[config.mk]
export PLATFORM = asap7
export DESIGN_NAME = bus_arbiter2_flat
export DESIGN_NICKNAME = d
export VERILOG_FILES = /design/src/rtl/bus_arbiter2_if.sv /design/src/rtl/bus_arbiter2.sv /design/src/flat_wrapper.sv
export SDC_FILE = /design/constraint.sdc
export NUM_CORES = 1
export LEC_CHECK = 0
export BUFFER_PORTS_ARGS = -buffer_cell BUFx4_ASAP7_75t_R
export CORE_UTILIZATION = 40
export CORNER = TC
export CTS_BUF_LIST = BUFx16f_ASAP7_75t_R
export DETAILED_ROUTE_END_ITERATION = 16
export PLACE_DENSITY = 0.95
export SLEW_MARGIN = 10
export SYNTH_ARGS = -nofsm -noshare
export SYNTH_HDL_FRONTEND = slang
export SYNTH_SLANG_ARGS = --single-unit
[constraint.sdc]
# times in ps, capacitances in fF
create_clock -name clk -period 694 [get_ports clk]
set_input_delay 138.8 -clock clk [delete_from_list [all_inputs] [get_ports clk]]
set_output_delay 138.8 -clock clk [all_outputs]
set_load 2 [all_outputs]
[src/rtl/bus_arbiter2_if.sv]
// One stb/ack bus attachment: the master modport drives a request, the slave modport answers it.
interface bus_arbiter2_if #(
    parameter int AW = 32,
    parameter int DW = 32
);
    logic [AW-1:0]   adr;
    logic [DW-1:0]   wdat;
    logic [DW/8-1:0] sel;
    logic            we;
    logic            stb;
    logic            ack;
    logic [DW-1:0]   rdat;

    modport master (output adr, wdat, sel, we, stb, input ack, rdat);
    modport slave  (input adr, wdat, sel, we, stb, output ack, rdat);
endinterface

[src/rtl/bus_arbiter2.sv]
// Two-master round-robin arbiter for the shared stb/ack system bus.
// Define ARB_TIMEOUT_EN to add the hung-slave timeout (forced ack with TO_DATA, sticky timeout_o).
module bus_arbiter2 #(
    parameter int AW = 32,
    parameter int DW = 32,
`ifdef ARB_TIMEOUT_EN
    parameter int TIMEOUT_CYCLES = 255,
`endif
    parameter logic [DW-1:0] TO_DATA = 32'hDEADBEEF
) (
    input  logic           clk,
    input  logic           rst_i,
    bus_arbiter2_if.slave  m0,
    bus_arbiter2_if.slave  m1,
    bus_arbiter2_if.master s,
    output logic [1:0]     grant_o,
    output logic           timeout_o
);
    typedef enum logic {IDLE = 1'b0, BUSY = 1'b1} state_t;

    state_t          state_q, state_d;
    logic [1:0]      grant_q, grant_d;
    logic            last_q, last_d;     // 1: m1 owned the bus most recently
    logic            busy_s, gstb_s, to_hit_s, ack_s;
    logic [AW-1:0]   adr_s;
    logic [DW-1:0]   wdat_s, rdat_s;
    logic [DW/8-1:0] sel_s;
    logic            we_s;

`ifdef ARB_TIMEOUT_EN
    localparam int CW = $clog2(TIMEOUT_CYCLES + 1);
    logic [CW-1:0]   cnt_q, cnt_d;
    logic            timeout_q, timeout_d;
`endif

    // Forward the owner's request to the slave; an idle bus drives all zeros.
    always_comb begin
        busy_s = (state_q == BUSY);
        adr_s  = {AW{1'b0}};
        wdat_s = {DW{1'b0}};
        sel_s  = {(DW/8){1'b0}};
        we_s   = 1'b0;
        gstb_s = 1'b0;
        if (busy_s) begin
            case (grant_q)
                2'b01: begin
                    adr_s = m0.adr; wdat_s = m0.wdat; sel_s = m0.sel; we_s = m0.we; gstb_s = m0.stb;
                end
                2'b10: begin
                    adr_s = m1.adr; wdat_s = m1.wdat; sel_s = m1.sel; we_s = m1.we; gstb_s = m1.stb;
                end
                default: begin
                    gstb_s = 1'b0;
                end
            endcase
        end else begin
            gstb_s = 1'b0;
        end
    end

`ifdef ARB_TIMEOUT_EN
    // Forced termination lands on BUSY cycle TIMEOUT_CYCLES (counter starts at 0 on entry).
    assign to_hit_s  = busy_s && gstb_s && (cnt_q == CW'(TIMEOUT_CYCLES - 1));
    assign timeout_o = timeout_q;
`else
    assign to_hit_s  = 1'b0;
    assign timeout_o = 1'b0;
`endif

    assign s.adr   = adr_s;
    assign s.wdat  = wdat_s;
    assign s.sel   = sel_s;
    assign s.we    = we_s;
    assign s.stb   = gstb_s & ~to_hit_s;
    assign ack_s   = busy_s & (s.ack | to_hit_s);
    assign rdat_s  = to_hit_s ? TO_DATA : s.rdat;
    assign m0.ack  = ack_s & grant_q[0];
    assign m1.ack  = ack_s & grant_q[1];
    assign m0.rdat = m0.ack ? rdat_s : {DW{1'b0}};
    assign m1.rdat = m1.ack ? rdat_s : {DW{1'b0}};
    assign grant_o = grant_q;

    // Arbitration and transfer sequencing.
    always_comb begin
        state_d = state_q;
        grant_d = grant_q;
        last_d  = last_q;
`ifdef ARB_TIMEOUT_EN
        cnt_d     = cnt_q;
        timeout_d = timeout_q;
`endif
        case (state_q)
            IDLE: begin
                if (m0.stb || m1.stb) begin
                    state_d = BUSY;
                    if (m0.stb && m1.stb) begin
                        grant_d = last_q ? 2'b01 : 2'b10;
                    end else if (m0.stb) begin
                        grant_d = 2'b01;
                    end else begin
                        grant_d = 2'b10;
                    end
`ifdef ARB_TIMEOUT_EN
                    cnt_d = {CW{1'b0}};
`endif
                end else begin
                    grant_d = 2'b00;
                end
            end
            BUSY: begin
                // Abort, forced timeout and normal completion all hand the bus back the same way.
                if (!gstb_s || to_hit_s || (s.ack && s.stb)) begin
                    state_d = IDLE;
                    grant_d = 2'b00;
                    last_d  = grant_q[1];
`ifdef ARB_TIMEOUT_EN
                    timeout_d = timeout_q | to_hit_s;
`endif
                end else begin
                    state_d = BUSY;
`ifdef ARB_TIMEOUT_EN
                    cnt_d = (cnt_q == CW'(TIMEOUT_CYCLES)) ? cnt_q : cnt_q + CW'(1);
`endif
                end
            end
            default: begin
                state_d = IDLE;
                grant_d = 2'b00;
            end
        endcase
    end

    // State registers; m0 wins the first tie after reset.
    always_ff @(posedge clk or posedge rst_i) begin
        if (rst_i) begin
            state_q <= IDLE;
            grant_q <= 2'b00;
            last_q  <= 1'b1;
`ifdef ARB_TIMEOUT_EN
            cnt_q     <= {CW{1'b0}};
            timeout_q <= 1'b0;
`endif
        end else begin
            state_q <= state_d;
            grant_q <= grant_d;
            last_q  <= last_d;
`ifdef ARB_TIMEOUT_EN
            cnt_q     <= cnt_d;
            timeout_q <= timeout_d;
`endif
        end
    end
endmodule

[src/flat_wrapper.sv]
// flat-port wrapper written by rule: the top's interface ports become plain ports
module bus_arbiter2_flat 
#(
    parameter int AW = 32,
    parameter int DW = 32,

    parameter logic [DW-1:0] TO_DATA = 32'hDEADBEEF
)
  (clk, rst_i, grant_o, timeout_o, m0_adr, m0_wdat, m0_sel, m0_we, m0_stb, m0_ack, m0_rdat, m1_adr, m1_wdat, m1_sel, m1_we, m1_stb, m1_ack, m1_rdat, s_adr, s_wdat, s_sel, s_we, s_stb, s_ack, s_rdat);
  bus_arbiter2_if #(.AW(AW), .DW(DW)) m0_i ();
  bus_arbiter2_if #(.AW(AW), .DW(DW)) m1_i ();
  bus_arbiter2_if #(.AW(AW), .DW(DW)) s_i ();
  input  logic clk;
  input  logic rst_i;
  output logic [1:0] grant_o;
  output logic timeout_o;
  input wire logic [$bits(m0_i.adr)-1:0] m0_adr;
  input wire logic [$bits(m0_i.wdat)-1:0] m0_wdat;
  input wire logic [$bits(m0_i.sel)-1:0] m0_sel;
  input wire logic [$bits(m0_i.we)-1:0] m0_we;
  input wire logic [$bits(m0_i.stb)-1:0] m0_stb;
  output wire logic [$bits(m0_i.ack)-1:0] m0_ack;
  output wire logic [$bits(m0_i.rdat)-1:0] m0_rdat;
  input wire logic [$bits(m1_i.adr)-1:0] m1_adr;
  input wire logic [$bits(m1_i.wdat)-1:0] m1_wdat;
  input wire logic [$bits(m1_i.sel)-1:0] m1_sel;
  input wire logic [$bits(m1_i.we)-1:0] m1_we;
  input wire logic [$bits(m1_i.stb)-1:0] m1_stb;
  output wire logic [$bits(m1_i.ack)-1:0] m1_ack;
  output wire logic [$bits(m1_i.rdat)-1:0] m1_rdat;
  output wire logic [$bits(s_i.adr)-1:0] s_adr;
  output wire logic [$bits(s_i.wdat)-1:0] s_wdat;
  output wire logic [$bits(s_i.sel)-1:0] s_sel;
  output wire logic [$bits(s_i.we)-1:0] s_we;
  output wire logic [$bits(s_i.stb)-1:0] s_stb;
  input wire logic [$bits(s_i.ack)-1:0] s_ack;
  input wire logic [$bits(s_i.rdat)-1:0] s_rdat;
  assign m0_i.adr = m0_adr;
  assign m0_i.wdat = m0_wdat;
  assign m0_i.sel = m0_sel;
  assign m0_i.we = m0_we;
  assign m0_i.stb = m0_stb;
  assign m0_ack = m0_i.ack;
  assign m0_rdat = m0_i.rdat;
  assign m1_i.adr = m1_adr;
  assign m1_i.wdat = m1_wdat;
  assign m1_i.sel = m1_sel;
  assign m1_i.we = m1_we;
  assign m1_i.stb = m1_stb;
  assign m1_ack = m1_i.ack;
  assign m1_rdat = m1_i.rdat;
  assign s_adr = s_i.adr;
  assign s_wdat = s_i.wdat;
  assign s_sel = s_i.sel;
  assign s_we = s_i.we;
  assign s_stb = s_i.stb;
  assign s_i.ack = s_ack;
  assign s_i.rdat = s_rdat;
  bus_arbiter2 #(.AW(AW), .DW(DW), .TO_DATA(TO_DATA)) u_core (.clk(clk), .rst_i(rst_i), .m0(m0_i), .m1(m1_i), .s(s_i), .grant_o(grant_o), .timeout_o(timeout_o));
endmodule
[asap7_excerpts/config.mk]
# Some lines of asap7/config.mk
# The design's config.mk overrides what is set with ?=.
export DONT_USE_CELLS          = *x1p*_ASAP7* *xp*_ASAP7*
export DONT_USE_CELLS          += SDF* ICG*
export MIN_ROUTING_LAYER       ?= M2
export MIN_CLK_ROUTING_LAYER   ?= M4
export MAX_ROUTING_LAYER       ?= M7
[asap7_excerpts/tech.lef]
# Some lines of asap7/lef/asap7_tech_1x_201209.lef
LAYER M2
  TYPE ROUTING ;
  DIRECTION HORIZONTAL ;
  WIDTH 0.018 ;
  PITCH 0.045 0.036 ;
END M2
LAYER M3
  TYPE ROUTING ;
  DIRECTION VERTICAL ;
  PITCH 0.036 ;
  WIDTH 0.018 ;
END M3
LAYER M4
  TYPE ROUTING ;
  DIRECTION HORIZONTAL ;
  PITCH 0.048 ;
  WIDTH 0.024 ;
END M4
LAYER M5
  TYPE ROUTING ;
  DIRECTION VERTICAL ;
  PITCH 0.048 ;
  WIDTH 0.024 ;
END M5
LAYER M6
  TYPE ROUTING ;
  DIRECTION HORIZONTAL ;
  PITCH 0.064 ;
  WIDTH 0.032 ;
END M6
LAYER M7
  TYPE ROUTING ;
  DIRECTION VERTICAL ;
  PITCH 0.064 ;
  WIDTH 0.032 ;
  TYPE ROUTING ;
  DIRECTION VERTICAL ;
END M7
# Some lines of asap7/lef/asap7sc7p5t_28_R_1x_220121a.lef
SITE asap7sc7p5t
  CLASS CORE ;
  SIZE 0.054 BY 0.270 ;
END asap7sc7p5t
[asap7_excerpts/setRC.tcl]
# Some lines of asap7/setRC.tcl
# Resistance in kohm and capacitance in fF, per um of wire. Final timing uses extracted values instead.
set_layer_rc -layer M2 -resistance 4.62311E-02 -capacitance 1.84542E-01
set_layer_rc -layer M3 -resistance 3.63251E-02 -capacitance 1.53955E-01
set_layer_rc -layer M4 -resistance 2.03083E-02 -capacitance 1.89434E-01
set_layer_rc -layer M5 -resistance 1.93005E-02 -capacitance 1.71593E-01
set_layer_rc -layer M6 -resistance 1.18619E-02 -capacitance 1.76146E-01
set_layer_rc -layer M7 -resistance 1.25311E-02 -capacitance 1.47030E-01
set_wire_rc -signal -resistance 3.23151E-02 -capacitance 1.73323E-01
set_wire_rc -clock -resistance 5.13971E-02 -capacitance 1.44549E-01
[asap7_excerpts/cells.lib]
/* An excerpt, not the whole library; the values are those that the flow read. It holds, for a
   selection of cell families, the type with the most instances after synthesis of the first run. It
   also covers part of the worst setup path after layout of the first run. Some of that path's arcs
   have their delay table, with only the index points near the path's slews and loads. All files
   have the units and conditions of the first. Other cells, attributes and tables are omitted. */
/* asap7/lib/NLDM/asap7sc7p5t_INVBUF_RVT_TT_nldm_220122.lib.gz */
library (asap7sc7p5t_INVBUF_RVT_TT_nldm_211120) {
  delay_model : table_lookup;
  capacitive_load_unit (1,ff);
  leakage_power_unit : "1pW";
  time_unit : "1ps";
  voltage_unit : "1V";
  input_threshold_pct_fall : 50;
  input_threshold_pct_rise : 50;
  nom_temperature : 25;
  nom_voltage : 0.7;
  output_threshold_pct_fall : 50;
  output_threshold_pct_rise : 50;
  slew_lower_threshold_pct_fall : 10;
  slew_lower_threshold_pct_rise : 10;
  slew_upper_threshold_pct_fall : 90;
  slew_upper_threshold_pct_rise : 90;
  operating_conditions (PVT_0P7V_25C) {
    process : 1;
    temperature : 25;
    voltage : 0.7;
  }
  lu_table_template (delay_template_7x7_x1) {
    variable_1 : input_net_transition;
    variable_2 : total_output_net_capacitance;
  }
  cell (BUFx2_ASAP7_75t_R) {
    area : 0.0729;
    leakage_power () {
      value : 136.426;
    }
    pin (Y) {
      direction : output;
      function : "A";
    }
    pin (A) {
      direction : input;
      capacitance : 0.534279;
      rise_capacitance : 0.534279;
      fall_capacitance : 0.53423;
    }
  }
  cell (BUFx4_ASAP7_75t_R) {
    area : 0.10206;
    pin (Y) {
      direction : output;
      function : "A";
      timing () {
        related_pin : "A";
        timing_sense : positive_unate;
        timing_type : combinational;
        cell_fall (delay_template_7x7_x1) {
          index_1 ("5, 10, 20");
          index_2 ("2.88, 5.76, 11.52");
          values ( \
            "26.2343, 29.8807, 35.8191", \
            "27.8941, 31.5193, 37.4587", \
            "31.4725, 35.1102, 41.0524" \
          );
        }
      }
    }
    pin (A) {
      direction : input;
      capacitance : 0.538751;
      rise_capacitance : 0.538751;
      fall_capacitance : 0.538594;
    }
  }
  cell (INVx3_ASAP7_75t_R) {
    area : 0.0729;
    pin (Y) {
      direction : output;
      function : "!A";
      timing () {
        related_pin : "A";
        timing_sense : negative_unate;
        timing_type : combinational;
        cell_fall (delay_template_7x7_x1) {
          index_1 ("40, 80, 160");
          index_2 ("46.08, 92.16");
          values ( \
            "65.9456, 115.663", \
            "79.9239, 129.536", \
            "107.778, 158.647" \
          );
        }
      }
    }
    pin (A) {
      direction : input;
      capacitance : 1.76686;
      rise_capacitance : 1.76574;
      fall_capacitance : 1.76686;
    }
  }
}
/* asap7/lib/NLDM/asap7sc7p5t_OA_RVT_TT_nldm_211120.lib.gz */
library (asap7sc7p5t_OA_RVT_TT_nldm_211120) {
  cell (OA21x2_ASAP7_75t_R) {
    area : 0.10206;
    leakage_power () {
      value : 177.822;
    }
    pin (Y) {
      direction : output;
      function : "(A1 * B) + (A2 * B)";
    }
    pin (A1) {
      direction : input;
      capacitance : 0.554684;
      rise_capacitance : 0.547145;
      fall_capacitance : 0.554684;
    }
    pin (A2) {
      direction : input;
      capacitance : 0.584891;
      rise_capacitance : 0.583924;
      fall_capacitance : 0.584891;
    }
    pin (B) {
      direction : input;
      capacitance : 0.572654;
      rise_capacitance : 0.572654;
      fall_capacitance : 0.565111;
    }
  }
}
/* asap7/lib/NLDM/asap7sc7p5t_SEQ_RVT_TT_nldm_220123.lib */
library (asap7sc7p5t_SEQ_RVT_TT_nldm_220123) {
  lu_table_template (delay_template_7x7) {
    variable_1 : input_net_transition;
    variable_2 : total_output_net_capacitance;
  }
  cell (DFFASRHQNx1_ASAP7_75t_R) {
    area : 0.37908;
    leakage_power () {
      value : 288.555;
    }
    pin (QN) {
      direction : output;
      function : "IQN";
      timing () {
        related_pin : "CLK";
        timing_sense : non_unate;
        timing_type : rising_edge;
        cell_rise (delay_template_7x7) {
          index_1 ("5, 10");
          index_2 ("1.44, 2.88, 5.76");
          values ( \
            "56.4726, 65.0016, 79.1087", \
            "58.1956, 66.7304, 80.8384" \
          );
        }
      }
    }
    pin (CLK) {
      direction : input;
      capacitance : 0.462899;
      rise_capacitance : 0.462899;
      fall_capacitance : 0.461096;
    }
    pin (D) {
      direction : input;
      capacitance : 0.561679;
      rise_capacitance : 0.561679;
      fall_capacitance : 0.558755;
    }
    pin (RESETN) {
      direction : input;
      capacitance : 0.73979;
      rise_capacitance : 0.73979;
      fall_capacitance : 0.737324;
    }
    pin (SETN) {
      direction : input;
      capacitance : 1.07945;
      rise_capacitance : 1.07724;
      fall_capacitance : 1.07945;
    }
    ff (IQN,IQNN) {
      clear : "!SETN";
      clocked_on : "CLK";
      next_state : "!D";
      preset : "!RESETN";
    }
  }
}
/* asap7/lib/NLDM/asap7sc7p5t_SIMPLE_RVT_TT_nldm_211120.lib.gz */
library (asap7sc7p5t_SIMPLE_RVT_TT_nldm_211120) {
  lu_table_template (delay_template_7x7_x1) {
    variable_1 : input_net_transition;
    variable_2 : total_output_net_capacitance;
  }
  cell (AND2x4_ASAP7_75t_R) {
    area : 0.1458;
    pin (Y) {
      direction : output;
      function : "(A * B)";
      timing () {
        related_pin : "B";
        timing_sense : positive_unate;
        timing_type : combinational;
        cell_fall (delay_template_7x7_x1) {
          index_1 ("80, 160");
          index_2 ("2.88, 5.76");
          values ( \
            "38.7101, 42.114", \
            "51.1006, 54.7865" \
          );
        }
      }
    }
    pin (A) {
      direction : input;
      capacitance : 1.02282;
      rise_capacitance : 1.02282;
      fall_capacitance : 1.00014;
    }
    pin (B) {
      direction : input;
      capacitance : 0.986417;
      rise_capacitance : 0.98545;
      fall_capacitance : 0.986417;
    }
  }
  cell (AND3x1_ASAP7_75t_R) {
    area : 0.08748;
    leakage_power () {
      value : 100.76;
    }
    pin (Y) {
      direction : output;
      function : "(A * B * C)";
    }
    pin (A) {
      direction : input;
      capacitance : 0.589755;
      rise_capacitance : 0.589102;
      fall_capacitance : 0.589755;
    }
    pin (B) {
      direction : input;
      capacitance : 0.553015;
      rise_capacitance : 0.553015;
      fall_capacitance : 0.541101;
    }
    pin (C) {
      direction : input;
      capacitance : 0.55229;
      rise_capacitance : 0.55229;
      fall_capacitance : 0.539277;
    }
  }
}
# Word-level counts from Yosys, hierarchy flattened
# Cells that the tools add are included.
# word_totals
reg_bits	4
out_inout_bits	139
word_cells	37
# classes
n_eq_ne	3
n_mux	21
bitwise	4
reduce_logical	6
# ops
op	count
$mux 32	4
$pmux 32 s2	2
$mux 2	5
$pmux 4 s2	1
$pmux 1 s2	3
$mux 1	4
$mux 4	1
$pmux 2 s2	1
$and 1x1->1	3
$eq 2x1->1 const B	1
$eq 2x2->1 const B	1
$logic_and 1x1->1	2
$logic_or 1x1->1	2
$ne 2x2->1 const B	1
$reduce_and 2->1	1
$logic_not 1->1	1
$not 1->1	1

# Longest topological paths before layout
# Gate-level depths: netlist of the first run.
# logic_depth
word_depth	7
mapped_depth	6

# Least setup slack after synthesis of the first run
# Ideal clock, no wire load.
# synth_timing
path_kind	input-to-output
start	input s_ack
end	output m0_rdat[22]
t_arrival_ps	216.7
required_ps	555.2
slack_ps	338.5
stages	3
path_cell_list	AND3x4 -> BUFx12f -> AND2x4
# synth_between
elab_chain_cells	3
# synth_rtl
element	line_no	text
from (decl)	flat_wrapper.sv:36	input wire logic [$bits(s_i.ack)-1:0] s_ack;
$and 1x1->1	bus_arbiter2.sv:75	assign ack_s = busy_s & (s.ack | to_hit_s);
$and 1x1->1	bus_arbiter2.sv:77	assign m0.ack = ack_s & grant_q[0];
via m0_ack	flat_wrapper.sv:22	output wire logic [$bits(m0_i.ack)-1:0] m0_ack;
$mux 32	bus_arbiter2.sv:79	assign m0.rdat = m0.ack ? rdat_s : {DW{1'b0}};
to (decl)	flat_wrapper.sv:23	output wire logic [$bits(m0_i.rdat)-1:0] m0_rdat;
# The timed path passes the listed nets, and every way through them passes these cells.

# Final worst setup path of the first run
# layout_timing
start	register u_core.state_q, in the netlist u_core.busy_s
end	output m0_rdat[23]
# layout_between
elab_chain_cells	3
# layout_rtl
element	line_no	text
from (decl)	bus_arbiter2.sv:21	state_t state_q, state_d;
from (signal assigned)	bus_arbiter2.sv:144	state_q <= state_d;
$and 1x1->1	bus_arbiter2.sv:75	
$and 1x1->1	bus_arbiter2.sv:77	
$mux 32	bus_arbiter2.sv:79	
# Every way passes these cells.

# Use of the excerpt's cells after synthesis of the first run
# synth_cell_usage
lib_cell	count	total_area_um2
AND3x1	140	12.247
OA21x2	71	7.246
AND2x4	29	4.228
BUFx2	27	1.968
DFFASRHQNx1	4	1.516
INVx3	1	0.073
other types (17)	77	8.077
all cells	349	35.356

# Slew, load and delay along the final worst setup path of the first run
# Extracted parasitics: loads include the wires, and delays are computed at the effective capacitance, not at the whole load.
# layout_launch
path_kind	reg-to-output
launch_clk_at_ps	34.5
# layout_path_arcs
lib_cell	pins	edge_in_out	wire_delay_in_ps	input_transition_ps	output_load_fF	arc_delay_ps	out_arrival_ps
DFFASRHQNx1	CLK->QN	rise->rise	0.0	6.4	5.43	77.8	112.3
INVx3	A->Y	rise->fall	0.3	62.1	53.42	71.9	184.4
AND3x4	C->Y	fall->fall	3.7	143.9	34.56	91.9	280.1
AND2x4	B->Y	fall->fall	11.6	82.5	0.78	36.6	328.3
BUFx4	A->Y	fall->fall	0.1	9.3	2.71	27.3	355.8
# layout_capture
t_arrival_ps	356.1
required_ps	555.2
slack_ps	199.1

==> results of run 1 <==
-- worst max-delay path: stages (launching register included) --
cell and delay [ps]:
DFFASRHQNx1 78, INVx3 72, AND3x4 92, AND2x4 37
BUFx4 27
-- stage by stage --
step / hold WS (ps) / worst slack (ps)
floorplan: 77.9 / 339
global placement: 81.7 / 247
detailed placement: 82.0 / 240
CTS: 82.1 / 202
global route: 84.1 / 191
finish: 82.7 / 199
-- flip-flops by register name, indices dropped and copies added, names as in the netlist --
| signal | flops |
|---|---|
| u_core.last_q | 1 |
| u_core.busy_s | 1 |
| u_core.grant_o | 2 |
-- cells in the mapped netlist (2+ instances only) --
master and instances:
AND3x1 140, OA21x2 71, AND2x2 36, AND2x4 29
BUFx2 27, BUFx6f 9, BUFx3 5, BUFx12f 4
DFFASRHQNx1 4, INVx1 4, AND4x1 3, AO21x1 3
AND3x4 2, INVx4 2, OR3x1 2
-- layer usage --
layer | GRT usage | part of all wire
M7 | 0 | 0
M6 | 0 | 0
M5 | 0.0905 | 0.11
M4 | 0.127 | 0.20
M3 | 0.232 | 0.40
M2 | 0.238 | 0.29
-- cell type report --
type / count / area (um2)
clock buffers: 3 / 0.962
fillers: 439 / 20.2
inverters: 7 / 0.423
multi-input cells: 290 / 28.4
flip-flops and latches: 4 / 1.52
well taps: 68 / 1.98
tie cells: 5 / 0.219
repair buffers: 314 / 32.0
-- kinds of logic after synthesis --
family          Yosys count  share of synthesized area
compound gates           76                      0.219
flops                     4                     0.0429
other cells               2                    0.00247
buf+inv                  53                      0.150
simple gates            214                      0.585
-- path summary, 6_finish.rpt --
check | from | endpoint | slack, ps | cells after the start
setup / recovery | u_core.busy_s | m0_rdat[23] | 199 | 4
max in group asynchronous | rst_i | u_core.last_q | 546 | 2
hold reg to reg | u_core.last_q | u_core.grant_o[0] | 83 | 2
hold / removal | u_core.last_q | u_core.grant_o[0] | 83 | 2
setup reg to reg | u_core.grant_o[1] | u_core.grant_o[0] | 423 | 3
min in group asynchronous | rst_i | u_core.busy_s | 119 | 2
-- cells in the final DEF, fill, tap and decap left out, types with 2 or more instances in the layout --
cell type    count
AO21x1           3
AND4x1           3
DFFASRHQNx1      4
AND3x1         140
AND3x4           2
OR3x1            2
OA21x2          71
INVx4            2
BUFx16f          3
BUFx4          312
TIEHIx1          4
AND2x4          29
INVx1            4
BUFx3            2
AND2x2          36
-- power by group --
group | internal, W | switching [W] | leakage, nW
registers | 0.00000857 | 0.00000278 | 0.651
clock network | 0.0000297 | 0.00000545 | 1.53
logic | 0.000110 | 0.0000950 | 85.0
total | 0.000148 | 0.000103 | 87.2
==> flow_summary.toml, run 1 <==
[clock_tree]
ctsResizeCount = 0
cts_root_buf = "BUFx16f"
post-cts-setup-buffers = 0
h-tree-depth = 1
clk_pin_slew_ps = 7
cts_tree = "built"
cts_sinks = 4
clock_latency_ps = 34
numCtsBuffers = 3
clk_path_buf_depth = 2
hold_buffers = 0

[global_route]
first_global_vias = 4555
grt_max_degree = 76
grt_pass1_wl_um = 2330
overflow = 0
grt_util_all_layers = 0.137

[pwr]
powerDensity_nw_per_um2 = 3840
ir_drop_mv = 2.29
leakagePower_nw = 87.2
total_power_w = 0.000252

[cells_and_area]
area_delta_synth_final_pct = 85.4
layout.nets = 800
finalNonFillerCells = 691
fin_area_um2 = 65.6
final_util = 0.765
num_antenna_cells = 0
drive_gt1_frac = 0.737

[sta]
drv_slew = 0
skew_ps = 0.836
hold_viol_final = 0
tightest_slew_ps = 191
max_slew_margin = 0.403
setup_viol = 0
fin_crit_sh = 0.713
period_minus_slack_ps = 495
rsz0062_at_grt = "false"
fmax_mhz = 2020
finalSetupTns_ps = 0

[critical_path]
crit_type = "reg2out"
critPathRequiredTime_ps = 555
cp_data_arrival_time_ps = 356
start_kind = "flop"
cp_max_fo = 74
endpoint_kind = "output port"

[detailed_routing]
wl_per_cell_um = 2.23
dr_total_vias = 4661
wl_m3_um = 622
wl_m2_um = 440
drt-total-wl_um = 1540
route.m4.wl_um = 310
first_iter_violations = 128
vias_per_cell = 6.75
antenna_left = 0
dr.pass1.iters = 4
drc = 0

[worst_hold_path]
hp-class = "reg2reg"

[synth]
ys.flop_type = "DFFASRHQNx1"
ys_types = 23
synth_area_leaders = "AND3x1, OA21x2, AND2x4, AND2x2, BUFx2"
synth-seq-area-share = 0.0429
ys_ff_latch = 4
synth.avg_cell_area_um2 = 0.101
synth_cells = 349
synth_top_area_frac = 0.346
async_reset_ff_frac = 1.00
synth_area_leader_cell = "AND3x1"
synth_warnings = 1
synth_area_um2 = 35.4

[die]
fp.coreArea_um2 = 85.8
start_util = 0.412
die_h_um = 11.4
die-width_um = 11.4
fp.dieArea_um2 = 130
rows = 34
io_pins = 314

[placement]
dp_hpwl_um = 1240
placed_area_um2 = 64.6
port_buffers = 312
dp_cells = 688
place_congestion = 0.661

[run_status]
status = "finished clean"

[flow_run]
maxCapViolations = 0
Note: power is estimated with default switching activity, not from simulation.
==> run 2, diff against run 1 <==
CORE_UTILIZATION = 34   (was 40)
PLACE_DENSITY = 0.9   (was 0.95)
clock period = 450 ps   (was 694 ps; I/O delays follow)
==> run 2 against run 1 <==
Net effect: routed wire length down 2.4%; critical path depth did not move; combinational power up 56%.
==> flow_summary.toml, run 2 (same netlist as run 1, synthesis figures left out) <==
[cells_and_area]
mostFrequentLayoutCells = "BUFx4, AND3x1, OA21x2"
num_antenna_cells = 0
layout.nets = 803
fin_area_um2 = 66.2
finalNonFillerCells = 700
drive_gt1_frac = 0.738
area_delta_synth_final_pct = 87.2
largest_register_ffs = 2
final_common_cell = "BUFx4"
multiInputGateArea_um2 = 28.4
seqCellArea_um2 = 1.52
fillerInstances = 556

[die]
die_h_um = 12.2
start_util = 0.349
io_pins = 314
fp.coreArea_um2 = 101
rows = 37
die-width_um = 12.2
fp.dieArea_um2 = 149

[sta]
skew_ps = 0.751
rsz0062_at_grt = "false"
setup_viol = 0
hold_viol_final = 0
max_slew_margin = 0.399
fin_crit_sh = 0.895
tightest_slew_ps = 192
drv_slew = 0
fmax_mhz = 2480
period_minus_slack_ps = 403
finalSetupTns_ps = 0

[critical_path]
endpoint_kind = "output port"
critPathRequiredTime_ps = 360
r2r_end = "u_core.grant_o[0]"
max_stage_delay_ps = 86
critPathTopFamily = "buffers and inverters"
startpoint = "u_core.grant_o[1]"
r2r_start = "u_core.grant_o[1]"
cp_max_fo = 72
cp_data_arrival_time_ps = 313
crit_end = "s_adr[15]"
r2r_slack_ps = 169
start_kind = "flop"
cp_num_cells = 4
worst-path-buf-inv = 2
crit_type = "reg2out"
crit_chain = "BUFx3 > AND3x1 > OA21x2 > BUFx4"
r2r_cells = 3
cpMaxStageDelayCell = "BUFx3"

[global_route]
grt_max_degree = 73
grt_pass1_wl_um = 2260
overflow = 0
first_global_vias = 4530
grt_util_all_layers = 0.116

[clock_tree]
cts_sinks = 4
cts_root_buf = "BUFx16f"
clk_path_buf_depth = 2
clk_pin_slew_ps = 6
hold_buffers = 0
cts_tree = "built"
ctsResizeCount = 0
clock_latency_ps = 34
h-tree-depth = 1
numCtsBuffers = 3
post-cts-setup-buffers = 0

[detailed_routing]
wl_m3_um = 616
drt-total-wl_um = 1500
antenna_left = 0
first_iter_violations = 111
route.m4.wl_um = 270
dr_total_vias = 4585
wl_m2_um = 476
dr.pass1.iters = 4
wl_per_cell_um = 2.15
vias_per_cell = 6.55
drc = 0

[run_status]
status = "finished clean"

[placement]
dp_hpwl_um = 1220
place_congestion = 0.624
dp_cells = 697
port_buffers = 312
placed_area_um2 = 65.2

[worst_hold_path]
hp-class = "in2async"

[pwr]
ir_drop_mv = 2.62
powerDensity_nw_per_um2 = 5900
leakagePower_nw = 88.0

[flow_run]
maxCapViolations = 0
==> run 2: worst min path at each step <==
stage,from,to,slack [ps],cells past startpoint
global placement,u_core.last_q,u_core.grant_o[0],83,2
finish,rst_i,u_core.busy_s,70,2
detailed placement,u_core.last_q,u_core.grant_o[0],86,2
global route,rst_i,u_core.grant_o[0],71,2
floorplan,u_core.last_q,u_core.grant_o[0],78,2
CTS,rst_i,u_core.busy_s,69,2
==> run 2: per-stage QoR <==
step	hold slack (ps)	worst slack [ps]	power, W	util
after floorplan	77.9	165	0.000238	-
after global placement	82.6	101	0.000333	0.643
after detailed placement	86.2	93.2	0.000337	0.643
after CTS	69.4	57.9	0.000392	0.653
after global routing	70.7	46.9	0.000405	0.653
final	69.8	47.4	0.000391	0.653
==> run 2: where the power goes <==
group / switching [W] / total, W / internal (W)
combinational: 0.000147 / 0.000319 / 0.000172
sequential: 0.00000456 / 0.0000178 / 0.0000132
clock: 0.00000842 / 0.0000542 / 0.0000458
==> run 2: cell type report <==
type	instances	share of cell area
repair buffers	317	0.490
multi-input cells	290	0.430
well taps	74	0.0326
flip-flops and latches	4	0.0229
clock buffers	3	0.0145
inverters	7	0.00639
tie cells	5	0.00330
==> run 2: worst register-to-register path: stages, from the launching register on <==
cell,delay [ps]
DFFASRHQNx1,66
BUFx3,86
AND4x1,86
AO22x1,24
==> run 2: per-layer routing <==
| metal | GRT usage | vias up | part of all wire |
|---|---|---|---|
| M5 | 0.0591 | 0 | 0.094 |
| M1 | - | 1769 | - |
| M4 | 0.0786 | 150 | 0.18 |
| M7 | 0 | - | 0 |
| M3 | 0.206 | 449 | 0.41 |
| M2 | 0.231 | 2217 | 0.32 |
| M6 | 0 | 0 | 0 |
